==> config.mk <==
export PLATFORM = asap7
export DESIGN_NAME = sync_fifo_ctrl_flat
export DESIGN_NICKNAME = d
export VERILOG_FILES = /design/src/rtl/sync_fifo_ctrl_if.sv /design/src/rtl/sync_fifo_ctrl.sv /design/src/flat_wrapper.sv
export SDC_FILE = /design/constraint.sdc
export NUM_CORES = 1
export LEC_CHECK = 0
export BUFFER_PORTS_ARGS = -buffer_cell BUFx2_ASAP7_75t_R
export CELL_PAD_IN_SITES_DETAIL_PLACEMENT = 1
export CELL_PAD_IN_SITES_GLOBAL_PLACEMENT = 1
export CORE_MARGIN = 1
export CORE_UTILIZATION = 44
export CORNER = WC
export CTS_BUF_LIST = BUFx8_ASAP7_75t_R BUFx16f_ASAP7_75t_R
export DETAILED_ROUTE_END_ITERATION = 12
export PLACE_DENSITY_LB_ADDON = 0.1
export SLEW_MARGIN = 25
export SYNTH_ARGS = -nofsm -noshare
export SYNTH_HDL_FRONTEND = slang
export SYNTH_SLANG_ARGS = --single-unit
==> constraint.sdc <==
# times in ps, capacitances in fF
create_clock -name clk -period 840 [get_ports clk]
set_input_delay 0 -clock clk [delete_from_list [all_inputs] [get_ports clk]]
set_output_delay 0 -clock clk [all_outputs]
set_load 0.5 [all_outputs]
==> src/rtl/sync_fifo_ctrl_if.sv <==
// Handshake and status bundle between a FIFO user (master) and the
// sync_fifo_ctrl pointer/flag controller (slave).
interface sync_fifo_ctrl_if #(
    parameter int ADDRSIZE = 4
);
    logic                winc;
    logic                rinc;
    logic                clr_err;
    logic [ADDRSIZE-1:0] waddr;
    logic [ADDRSIZE-1:0] raddr;
    logic                wclken;
    logic                wfull;
    logic                rempty;
    logic                walmost_full;
    logic                ralmost_empty;
    logic [ADDRSIZE:0]   count;
    logic                overflow;
    logic                underflow;

    modport master (
        output winc, rinc, clr_err,
        input  waddr, raddr, wclken, wfull, rempty,
        input  walmost_full, ralmost_empty, count, overflow, underflow
    );

    modport slave (
        input  winc, rinc, clr_err,
        output waddr, raddr, wclken, wfull, rempty,
        output walmost_full, ralmost_empty, count, overflow, underflow
    );
endinterface

==> src/rtl/sync_fifo_ctrl.sv <==
// Single-clock FIFO controller for the fifomem array: owns the binary
// read/write pointers, occupancy count and the full/empty/error flags.
module sync_fifo_ctrl #(
    parameter int ADDRSIZE      = 4,
    parameter int AFULL_THRESH  = 12,
    parameter int AEMPTY_THRESH = 2
) (
    input  logic             clk,
    input  logic             rst,
    sync_fifo_ctrl_if.slave  bus
);
    localparam int W = ADDRSIZE + 1;
    localparam logic [ADDRSIZE:0] AFULL_LVL  = W'(AFULL_THRESH);
    localparam logic [ADDRSIZE:0] AEMPTY_LVL = W'(AEMPTY_THRESH);

    logic [ADDRSIZE:0] wptr;
    logic [ADDRSIZE:0] rptr;
    logic [ADDRSIZE:0] cnt;
    logic              full;
    logic              empty;
    logic              push_ok;
    logic              pop_ok;

    // Flags come only from registered state, so winc/rinc never reach them
    always_comb begin
        empty   = (wptr == rptr);
        full    = (wptr[ADDRSIZE] != rptr[ADDRSIZE]) &&
                  (wptr[ADDRSIZE-1:0] == rptr[ADDRSIZE-1:0]);
        push_ok = bus.winc & ~full;
        pop_ok  = bus.rinc & ~empty;
    end

    assign bus.waddr         = wptr[ADDRSIZE-1:0];
    assign bus.raddr         = rptr[ADDRSIZE-1:0];
    // Gate with rst so the array can never be written while reset is held
    assign bus.wclken        = push_ok & ~rst;
    assign bus.wfull         = full;
    assign bus.rempty        = empty;
    assign bus.walmost_full  = (cnt >= AFULL_LVL);
    assign bus.ralmost_empty = (cnt <= AEMPTY_LVL);
    assign bus.count         = cnt;

    always_ff @(posedge clk or posedge rst) begin
        if (rst) begin
            wptr <= '0;
            rptr <= '0;
            cnt  <= '0;
        end else begin
            if (push_ok)
                wptr <= wptr + W'(1);
            if (pop_ok)
                rptr <= rptr + W'(1);
            case ({push_ok, pop_ok})
                2'b10:   cnt <= cnt + W'(1);
                2'b01:   cnt <= cnt - W'(1);
                default: cnt <= cnt;
            endcase
        end
    end

    // Sticky error flags; a fresh error outranks clr_err in the same cycle
    always_ff @(posedge clk or posedge rst) begin
        if (rst) begin
            bus.overflow  <= 1'b0;
            bus.underflow <= 1'b0;
        end else begin
            if (bus.winc && full)
                bus.overflow <= 1'b1;
            else if (bus.clr_err)
                bus.overflow <= 1'b0;

            if (bus.rinc && empty)
                bus.underflow <= 1'b1;
            else if (bus.clr_err)
                bus.underflow <= 1'b0;
        end
    end
endmodule

==> src/flat_wrapper.sv <==
// flat-port wrapper written by rule: the top's interface ports become plain ports
module sync_fifo_ctrl_flat 
#(
    parameter int ADDRSIZE      = 4,
    parameter int AFULL_THRESH  = 12,
    parameter int AEMPTY_THRESH = 2
)
  (clk, rst, bus_winc, bus_rinc, bus_clr_err, bus_waddr, bus_raddr, bus_wclken, bus_wfull, bus_rempty, bus_walmost_full, bus_ralmost_empty, bus_count, bus_overflow, bus_underflow);
  sync_fifo_ctrl_if #(.ADDRSIZE(ADDRSIZE)) bus_i ();
  input  logic clk;
  input  logic rst;
  input wire logic [$bits(bus_i.winc)-1:0] bus_winc;
  input wire logic [$bits(bus_i.rinc)-1:0] bus_rinc;
  input wire logic [$bits(bus_i.clr_err)-1:0] bus_clr_err;
  output wire logic [$bits(bus_i.waddr)-1:0] bus_waddr;
  output wire logic [$bits(bus_i.raddr)-1:0] bus_raddr;
  output wire logic [$bits(bus_i.wclken)-1:0] bus_wclken;
  output wire logic [$bits(bus_i.wfull)-1:0] bus_wfull;
  output wire logic [$bits(bus_i.rempty)-1:0] bus_rempty;
  output wire logic [$bits(bus_i.walmost_full)-1:0] bus_walmost_full;
  output wire logic [$bits(bus_i.ralmost_empty)-1:0] bus_ralmost_empty;
  output wire logic [$bits(bus_i.count)-1:0] bus_count;
  output wire logic [$bits(bus_i.overflow)-1:0] bus_overflow;
  output wire logic [$bits(bus_i.underflow)-1:0] bus_underflow;
  assign bus_i.winc = bus_winc;
  assign bus_i.rinc = bus_rinc;
  assign bus_i.clr_err = bus_clr_err;
  assign bus_waddr = bus_i.waddr;
  assign bus_raddr = bus_i.raddr;
  assign bus_wclken = bus_i.wclken;
  assign bus_wfull = bus_i.wfull;
  assign bus_rempty = bus_i.rempty;
  assign bus_walmost_full = bus_i.walmost_full;
  assign bus_ralmost_empty = bus_i.ralmost_empty;
  assign bus_count = bus_i.count;
  assign bus_overflow = bus_i.overflow;
  assign bus_underflow = bus_i.underflow;
  sync_fifo_ctrl #(.ADDRSIZE(ADDRSIZE), .AFULL_THRESH(AFULL_THRESH), .AEMPTY_THRESH(AEMPTY_THRESH)) u_core (.clk(clk), .rst(rst), .bus(bus_i));
endmodule
; ---- Word-level counts from Yosys, hierarchy flattened
; Cells that the tools add are included.
[op_classes]
n_reduce_logical = 6
n_eq_ne = 5
n_lt_le_gt_ge = 2
addsub = 4
bitwise = 6
n_mux = 4
[op_table]
columns = cell, count
row1 = $add A5 B1 Y5 const B, 3
row2 = $pmux W5 S2, 1
row3 = $reduce_bool A2 Y1, 3
row4 = $eq A5 B5 Y1, 1
row5 = $ge A5 B4 Y1 const B, 1
row6 = $le A5 B2 Y1 const B, 1
row7 = $sub A5 B1 Y5 const B, 1
row8 = $eq A4 B4 Y1, 1
row9 = $and A1 B1 Y1, 3
row10 = $logic_and A1 B1 Y1, 3
row11 = $mux W1, 3
row12 = $not A1 Y1, 3
row13 = $eq A2 B1 Y1 const B, 1
row14 = $eq A2 B2 Y1 const B, 1
row15 = $ne A1 B1 Y1, 1
[totals]
output_inout_bits = 20
regBits = 17
inputBits = 5

; ---- Logic depth before layout (Yosys ltp)
; Gate-level depths: netlist (run 1).
[depth]
depth_word = 6
ltp_mapped = 13
ltp_nobuf = 11

; ---- Worst setup path after synthesis (run 1)
; No wires, ideal clock.
[synth_timing]
path_type = register to register
startpoint = reg u_core.rptr[2]
endpoint = reg u_core.cnt[2], in the netlist u_core.bus.count[2]
synth_period_minus_slack_ps = 725.4
setup_time_ps = 40.4
arrival_time_ps = 685.0
setup_slack_ps = 114.6
stages_incl_launch_ff = 13
t_required_ps = 799.6
cell_sequence = DFFASRHQNx1 XNOR2x2 AND4x2 AO21x1 BUFx2 AND3x1 FAx1 INVx1 FAx1 OA22x2 AO21x1 OA211x2 OAI21x1
[synth_between]
elab_chain_len = 6
[synth_rtl]
columns = element, line
row1 = start: declaration, sync_fifo_ctrl.sv:17  ; logic [ADDRSIZE:0] rptr;
row2 = start signal: assignment, sync_fifo_ctrl.sv:52  ; rptr <= rptr + W'(1);
row3 = $eq A4 B4 Y1, sync_fifo_ctrl.sv:28  ; (wptr[ADDRSIZE-1:0] == rptr[ADDRSIZE-1:0]);
row4 = $logic_and A1 B1 Y1, sync_fifo_ctrl.sv:27  ; full = (wptr[ADDRSIZE] != rptr[ADDRSIZE]) &&
row5 = $not A1 Y1, sync_fifo_ctrl.sv:29  ; push_ok = bus.winc & ~full;
row6 = $and A1 B1 Y1, sync_fifo_ctrl.sv:29
row7 = $eq A2 B1 Y1 / $eq A2 B2 Y1 (equally long branches), sync_fifo_ctrl.sv:53  ; case ({push_ok, pop_ok})
row8 = $pmux W5 S2 / $reduce_bool A2 Y1 (equally long branches), n/a
row9 = end signal: assignment, sync_fifo_ctrl.sv:54  ; 2'b10: cnt <= cnt + W'(1);
row10 = end signal: assignment, sync_fifo_ctrl.sv:55  ; 2'b01: cnt <= cnt - W'(1);
row11 = end signal: assignment, sync_fifo_ctrl.sv:56  ; default: cnt <= cnt;
row12 = end: declaration, sync_fifo_ctrl.sv:18  ; logic [ADDRSIZE:0] cnt;
; Several ways; a longest one is shown, not always the timed one.
; A chain may end at the register's enable or synchronous reset.

; ---- Final worst setup path (run 1)
[layout_timing]
startpoint = reg u_core.wptr[0]
endpoint = reg u_core.cnt[2], in the netlist u_core.bus.count[2]
[layout_between]
elab_chain_len = 6
[layout_rtl]
columns = element, line
row1 = start: declaration, sync_fifo_ctrl.sv:16  ; logic [ADDRSIZE:0] wptr;
row2 = start signal: assignment, sync_fifo_ctrl.sv:50  ; wptr <= wptr + W'(1);
row3 = $eq A4 B4 Y1, sync_fifo_ctrl.sv:28
row4 = $logic_and A1 B1 Y1, sync_fifo_ctrl.sv:27
row5 = $not A1 Y1, sync_fifo_ctrl.sv:29
row6 = $and A1 B1 Y1, sync_fifo_ctrl.sv:29
row7 = $eq A2 B1 Y1 / $eq A2 B2 Y1 (equally long branches), sync_fifo_ctrl.sv:53
row8 = $pmux W5 S2 / $reduce_bool A2 Y1 (equally long branches), n/a
; Several ways; a longest one is shown, not always the timed one.

==> results of run 1 <==
state kept, by name, indices dropped and copies added, names as in the netlist:
name	cells
u_core.bus.overflow	1
u_core.bus.count	5
u_core.rptr	5
u_core.bus.underflow	1
u_core.wptr	5
routing by layer:
layer	wire (um)	part of all wire (%)	track usage, %
M7	0	0	0
M6	0	0	0
M5	18	5.6	2.21
M4	15	4.6	1.98
M3	173	53	13.6
M2	117	36	12.1
how the worst max path moves through the flow:
| stage | start | endpoint |
|---|---|---|
| after detailed placement | u_core.wptr[0] | u_core.bus.count[2] |
| after floorplan | u_core.rptr[2] | u_core.bus.count[2] |
| final | u_core.wptr[0] | u_core.bus.count[2] |
| after CTS | u_core.wptr[0] | u_core.bus.count[2] |
| after global placement | u_core.wptr[0] | u_core.bus.count[2] |
| after global routing | u_core.wptr[0] | u_core.bus.count[2] |
final cells by class:
class | count | area (um^2)
inverter | 24 | 1.09
clock buffer | 3 | 0.525
clock inverter | 1 | 0.0437
tap | 46 | 1.34
sequential | 17 | 6.44
multi-input combinational | 74 | 9.11
tie | 17 | 0.744
timing repair buffer | 33 | 2.52
fill | 295 | 17.7
through the flow:
step	worst slack, ps	instances
floorplan	115	149
global placement	113	203
detailed placement	94.5	203
CTS	95.4	211
global route	71.4	215
finish	98.1	215
power groups by stage:
stage | combinational [W] | sequential (W) | clock, W
detailed placement | 0.0000854 | 0.0000487 | 0
finish | 0.0000858 | 0.0000480 | 0.0000158
global route | 0.0000902 | 0.0000495 | 0.0000166
floorplan | 0.0000833 | 0.0000423 | 0
CTS | 0.0000864 | 0.0000482 | 0.0000162
global placement | 0.0000844 | 0.0000482 | 0
worst max-delay path, cell delays in order (launching register included):
cell	delay, ps
DFFASRHQNx1	129
XNOR2x1	54
AND4x2	75
AO21x1	38
AND3x1	58
FAx1	47
INVx1	31
FAx1	119
OA22x2	57
AO21x1	32
OA211x2	55
OAI21x1	13
cells by family after synthesis:
group | Yosys count | synth area share [%]
buffers and inverters | 41 | 14.4
and+or+nand+nor | 30 | 15.8
AOI/OAI and AO/OA | 21 | 13.2
xor gates and xnor gates | 21 | 18.8
DFF | 17 | 35.4
adders and majority gates | 2 | 2.24
other | 1 | 0.240
what timing repair did:
action,CTS,global route
setup buffers,0,0
endpoints found under the hold margin,2,4
hold buffers,4,2
endpoints found under the setup margin,0,0
synth_stat cells:
| master | n | area, um^2 |
|---|---|---|
| AND3x1 | 2 | 0.175 |
| FAx1 | 2 | 0.408 |
| OA22x2 | 2 | 0.292 |
| AO32x1 | 3 | 0.350 |
| OR4x1 | 6 | 0.612 |
| TIEHIx1 | 1 | 0.0437 |
| BUFx2 | 13 | 0.948 |
| AND4x2 | 1 | 0.117 |
| BUFx6f | 4 | 0.583 |
| AO33x2 | 1 | 0.146 |
| NAND2x1 | 2 | 0.175 |
| INVx1 | 23 | 1.01 |
| OR3x1 | 5 | 0.437 |
| INVx4 | 1 | 0.0875 |
| OR2x2 | 4 | 0.350 |
| XNOR2x1 | 4 | 0.700 |
| NAND2x2 | 1 | 0.146 |
| AND2x2 | 5 | 0.437 |
| OA21x2 | 3 | 0.306 |
| XOR2x2 | 7 | 1.12 |
| OR5x1 | 2 | 0.233 |
| DFFASRHQNx1 | 17 | 6.44 |
| AO222x2 | 1 | 0.175 |
| OAI21x1 | 4 | 0.467 |
| AND4x1 | 1 | 0.102 |
| AO21x1 | 5 | 0.437 |
| NOR2x1 | 1 | 0.0875 |
| OA211x2 | 2 | 0.233 |
| XNOR2x2 | 10 | 1.60 |
==> flow_metrics.env, run 1 <==
export IMPL_final_util_pct=55.2
export IMPL_num_io_pins=25
export IMPL_leakage_nw=200
export IMPL_die_h_um=8.44
export IMPL_min_path_type="in2async"
export IMPL_crit_required_ps=869
export IMPL_finalSetupViolations=0
export IMPL_cts_made_buffers=3
export IMPL_share_seq_of_total_power_pct=32.1
export IMPL_area_growth_pct=19.8
export IMPL_cp_start_kind="flip-flop"
export IMPL_reg2reg_to="u_core.bus.count[2]"
export IMPL_ys_warn_count=1
export IMPL_worstSetupEndpointType="flip-flop"
export IMPL_worstSetupPathType="reg2reg"
export IMPL_finalPower_w=0.000150
export IMPL_ys_seq_elements=17
export IMPL_fin_nets=177
export IMPL_clockRootBuffer="BUFx8"
export IMPL_clock_sinks=17
export IMPL_grt_pass1_vias=1226
export IMPL_cts_max_path_buffers=2
export IMPL_wirelength_um=324
export IMPL_drtIter0Drc=20
export IMPL_rows=23
export IMPL_grtUsageTotal_pct=6.15
export IMPL_worst_pin_slew_ps=137
export IMPL_postSynthCellCount=133
export IMPL_regToRegSetupSlack_ps=98
export IMPL_reg2reg_depth=11
export IMPL_place_congestion=0.469
export IMPL_dpl_hpwl_um=257
export IMPL_status="finished, final reports clean"
export IMPL_cap_violations=0
export IMPL_clkPwrFrac_pct=10.6
export IMPL_clk_pin_slew_worst_paths_ps=20
export IMPL_final_common_cell="BUFx2"
export IMPL_ys_seq_area_share_pct=35.4
export IMPL_drt_vias_per_instance=5.55
export IMPL_ant_nets=0
export IMPL_grt_overflow=0
export IMPL_fin_setup_tns_ps=0
export IMPL_die_area_um2=71.1
export IMPL_p_int_w=0.0000940
export IMPL_grt_pass1_wl_um=542
export IMPL_power_density_nw_per_um2=6860
export IMPL_wl_per_cell_um=1.51
export IMPL_drv_slew=0
export IMPL_power_switching_w=0.0000555
export IMPL_antenna_cells=0
export IMPL_grt_max_degree=18
export IMPL_io_buffers=24
export IMPL_final_cell_mix="BUFx2 (31), INVx1 (24), DFFASRHQNx1 (17), TIEHIx1 (17), XNOR2x2 (10)"
export IMPL_postSynthAreaPerCell_um2=0.137
export IMPL_place_area_um2=20.6
export IMPL_p_sw_share_pct=37.1
export IMPL_num_vias=1193
export IMPL_cts_resized=0
export IMPL_rsz0062_at_grt="false"
export IMPL_worstReg2RegStart="u_core.wptr[0]"
export IMPL_period_share_pct=88.3
export IMPL_arrival_ps=771
export IMPL_ir_drop_uv=2020
export IMPL_slew_headroom_pct=57.3
export IMPL_layout_drive_gt1_share_pct=43.8
export IMPL_die_w_um=8.44
export IMPL_clock_latency_ps=62
export IMPL_skew_ps=2.38
export IMPL_finalHoldWorstSlack_ps=7.04
export IMPL_start_util_pct=46.1
export IMPL_cts_tree="done"
export IMPL_hold_violations=0
export IMPL_drt_pre_antenna_iters=2
export IMPL_coreArea_um2=39.6
export IMPL_fmax_mhz=1350
export IMPL_period_needed_ps=742
export IMPL_cts_htree_levels=1
export IMPL_synth_area_um2=18.2
export IMPL_final_area_um2=21.8
export IMPL_drc=0
export IMPL_synth_cell_type_count=29
export IMPL_crit_fanout=7
export IMPL_combPwrFrac_pct=57.3
(Power assumes the default switching activity.)
==> run 2, diff against run 1 <==
--- a/config.mk
+++ b/config.mk
@@ -5,11 +5,11 @@
 export SDC_FILE = /design/constraint.sdc
 export NUM_CORES = 1
 export LEC_CHECK = 0
-export BUFFER_PORTS_ARGS = -buffer_cell BUFx2_ASAP7_75t_R
+export BUFFER_PORTS_ARGS = -buffer_cell BUFx4_ASAP7_75t_R
 export CELL_PAD_IN_SITES_DETAIL_PLACEMENT = 1
 export CELL_PAD_IN_SITES_GLOBAL_PLACEMENT = 1
 export CORE_MARGIN = 1
-export CORE_UTILIZATION = 44
+export CORE_UTILIZATION = 48
 export CORNER = WC
 export CTS_BUF_LIST = BUFx8_ASAP7_75t_R BUFx16f_ASAP7_75t_R
 export DETAILED_ROUTE_END_ITERATION = 12
==> constraint.sdc (replaced) <==
# times in ps, capacitances in fF
create_clock -name clk -period 901 [get_ports clk]
set_input_delay 0 -clock clk [delete_from_list [all_inputs] [get_ports clk]]
set_output_delay 0 -clock clk [all_outputs]
set_load 0.5 [all_outputs]
==> run 2 against run 1 <==
Maximum frequency shrank 5.4%. Via count shrank 1.1%. Global-route usage grew 0.44 points. Clock skew shrank 0.27 ps. Clock power shrank 7%. Die area shrank 6.4%. Combinational power is essentially flat. Routed wire length grew 2.2%. Count of clock-buffer cells in the layout is the same. Critical endpoint unchanged.
==> flow_metrics.env, run 2 (synthesis gave the netlist of run 1 again) <==
export IMPL_cts_made_buffers=3
export IMPL_drv_slew=0
export IMPL_stdcell_count=211
export IMPL_drtIter0Drc=6
export IMPL_grt_pass1_vias=1256
export IMPL_status="finished, final reports clean"
export IMPL_clock_latency_ps=62
export IMPL_start_util_pct=50.3
export IMPL_clockRootBuffer="BUFx8"
export IMPL_whs_endpoint="u_core.bus.overflow"
export IMPL_final_area_um2=22.3
export IMPL_cts_resized=0
export IMPL_crit_fanout=8
export IMPL_cp_start_kind="flip-flop"
export IMPL_regToRegSetupSlack_ps=117
export IMPL_io_buffers=24
export IMPL_power_density_nw_per_um2=6530
export IMPL_place_congestion=0.478
export IMPL_fmax_mhz=1280
export IMPL_num_vias=1180
export IMPL_worstHoldStart="bus_clr_err"
export IMPL_period_share_pct=87.0
export IMPL_rows=22
export IMPL_clock_sinks=17
export IMPL_final_util_pct=61.5
export IMPL_cts_htree_levels=1
export IMPL_die_h_um=8.16
export IMPL_antenna_cells=0
export IMPL_place_area_um2=21.1
export IMPL_area_growth_pct=22.3
export IMPL_arrival_ps=813
export IMPL_clk_pin_slew_worst_paths_ps=21
export IMPL_finalSetupViolations=0
export IMPL_grt_overflow=0
export IMPL_worstSetupStartpoint="u_core.wptr[0]"
export IMPL_drt_vias_per_instance=5.59
export IMPL_skew_ps=2.11
export IMPL_ant_nets=0
export IMPL_worst_pin_slew_ps=140
export IMPL_min_path_type="in2reg"
export IMPL_coreArea_um2=36.2
export IMPL_finalHoldWorstSlack_ps=4.95
export IMPL_grt_pass1_wl_um=562
export IMPL_fin_setup_tns_ps=0
export IMPL_rsz0062_at_grt="false"
export IMPL_worstSetupEndpointType="flip-flop"
export IMPL_grtUsageTotal_pct=6.59
export IMPL_period_needed_ps=784
export IMPL_reg2reg_to="u_core.bus.count[2]"
export IMPL_die_w_um=8.16
export IMPL_cts_tree="done"
export IMPL_die_area_um2=66.6
export IMPL_final_cell_mix="INVx1 (24), BUFx4 (24), DFFASRHQNx1 (17), TIEHIx1 (17), XNOR2x2 (10)"
export IMPL_worstSetupPathType="reg2reg"
export IMPL_reg2reg_depth=11
export IMPL_cap_violations=0
export IMPL_num_io_pins=25
export IMPL_fillCellCount=274
export IMPL_wirelength_um=331
export IMPL_cts_max_path_buffers=2
export IMPL_min_path_cells=4
export IMPL_fin_nets=175
export IMPL_drt_pre_antenna_iters=3
export IMPL_slew_headroom_pct=56.1
export IMPL_dpl_hpwl_um=260
export IMPL_layout_drive_gt1_share_pct=43.1
export IMPL_crit_required_ps=930
export IMPL_place_inst=200
export IMPL_grt_max_degree=18
export IMPL_wl_per_cell_um=1.57
export IMPL_drc=0
export IMPL_cts_setup_buffers=0
export IMPL_leakage_nw=220
export IMPL_hold_violations=0
export IMPL_worstReg2RegStart="u_core.wptr[0]"
export IMPL_ir_drop_uv=1780
run 2: repair_timing:
item,4_1_cts,5_1_grt
endpoints found under the setup margin,0,0
hold buffers,3,2
hold endpoints to repair,2,3
run 2: final cells by class:
cell class	instances	area (um^2)	area share, %
inverter	24	1.09	4.91
tap	44	1.28	5.76
timing repair buffer	31	3.05	13.7
tie	17	0.744	3.34
clock inverter	1	0.0437	0.196
clock buffer	3	0.525	2.35
sequential	17	6.44	28.9
multi-input combinational	74	9.11	40.9
run 2: layer usage:
metal  global-route usage [%]  vias to the layer above  share of wire (%)  wire (um)
M1                          -                      462                  -          -
M2                       12.4                      651                 35        115
M3                       15.1                       47                 55        183
M4                       2.17                       20                5.1         17
M5                       2.27                        0                4.2         14
M6                          0                        0                  0          0
M7                          0                        -                  0          0
run 2: worst max-delay path by stage:
| stage | endpoint | slack [ps] | cells after the start |
|---|---|---|---|
| floorplan | u_core.bus.count[2] | 176 | 12 |
| global placement | u_core.bus.count[2] | 134 | 11 |
| detailed placement | u_core.bus.count[2] | 115 | 11 |
| CTS | u_core.bus.count[2] | 115 | 11 |
| global route | u_core.bus.count[2] | 83 | 11 |
| finish | u_core.bus.count[2] | 117 | 11 |
run 2: worst max-delay path, stage by stage (launching register included):
cell and delay [ps]:
DFFASRHQNx1 128, XNOR2x1 53, AND4x2 76, AO21x1 73, AND3x1 70, FAx1 48, INVx1 31, FAx1 112
OA22x2 55, AO21x1 32, OA211x2 55, OAI21x1 14
run 2: stage by stage:
stage | setup slack, ps | total power, W
CTS | 115 | 0.000147
global route | 83.4 | 0.000152
floorplan | 176 | 0.000117
detailed placement | 115 | 0.000131
global placement | 134 | 0.000129
finish | 117 | 0.000145
run 2: where the power goes:
| part | internal [W] | leakage, nW | switching (W) |
|---|---|---|---|
| clock network | 0.00000901 | 10.3 | 0.00000571 |
| registers | 0.0000313 | 41.2 | 0.0000133 |
| logic | 0.0000532 | 169 | 0.0000327 |
| total | 0.0000936 | 220 | 0.0000517 |
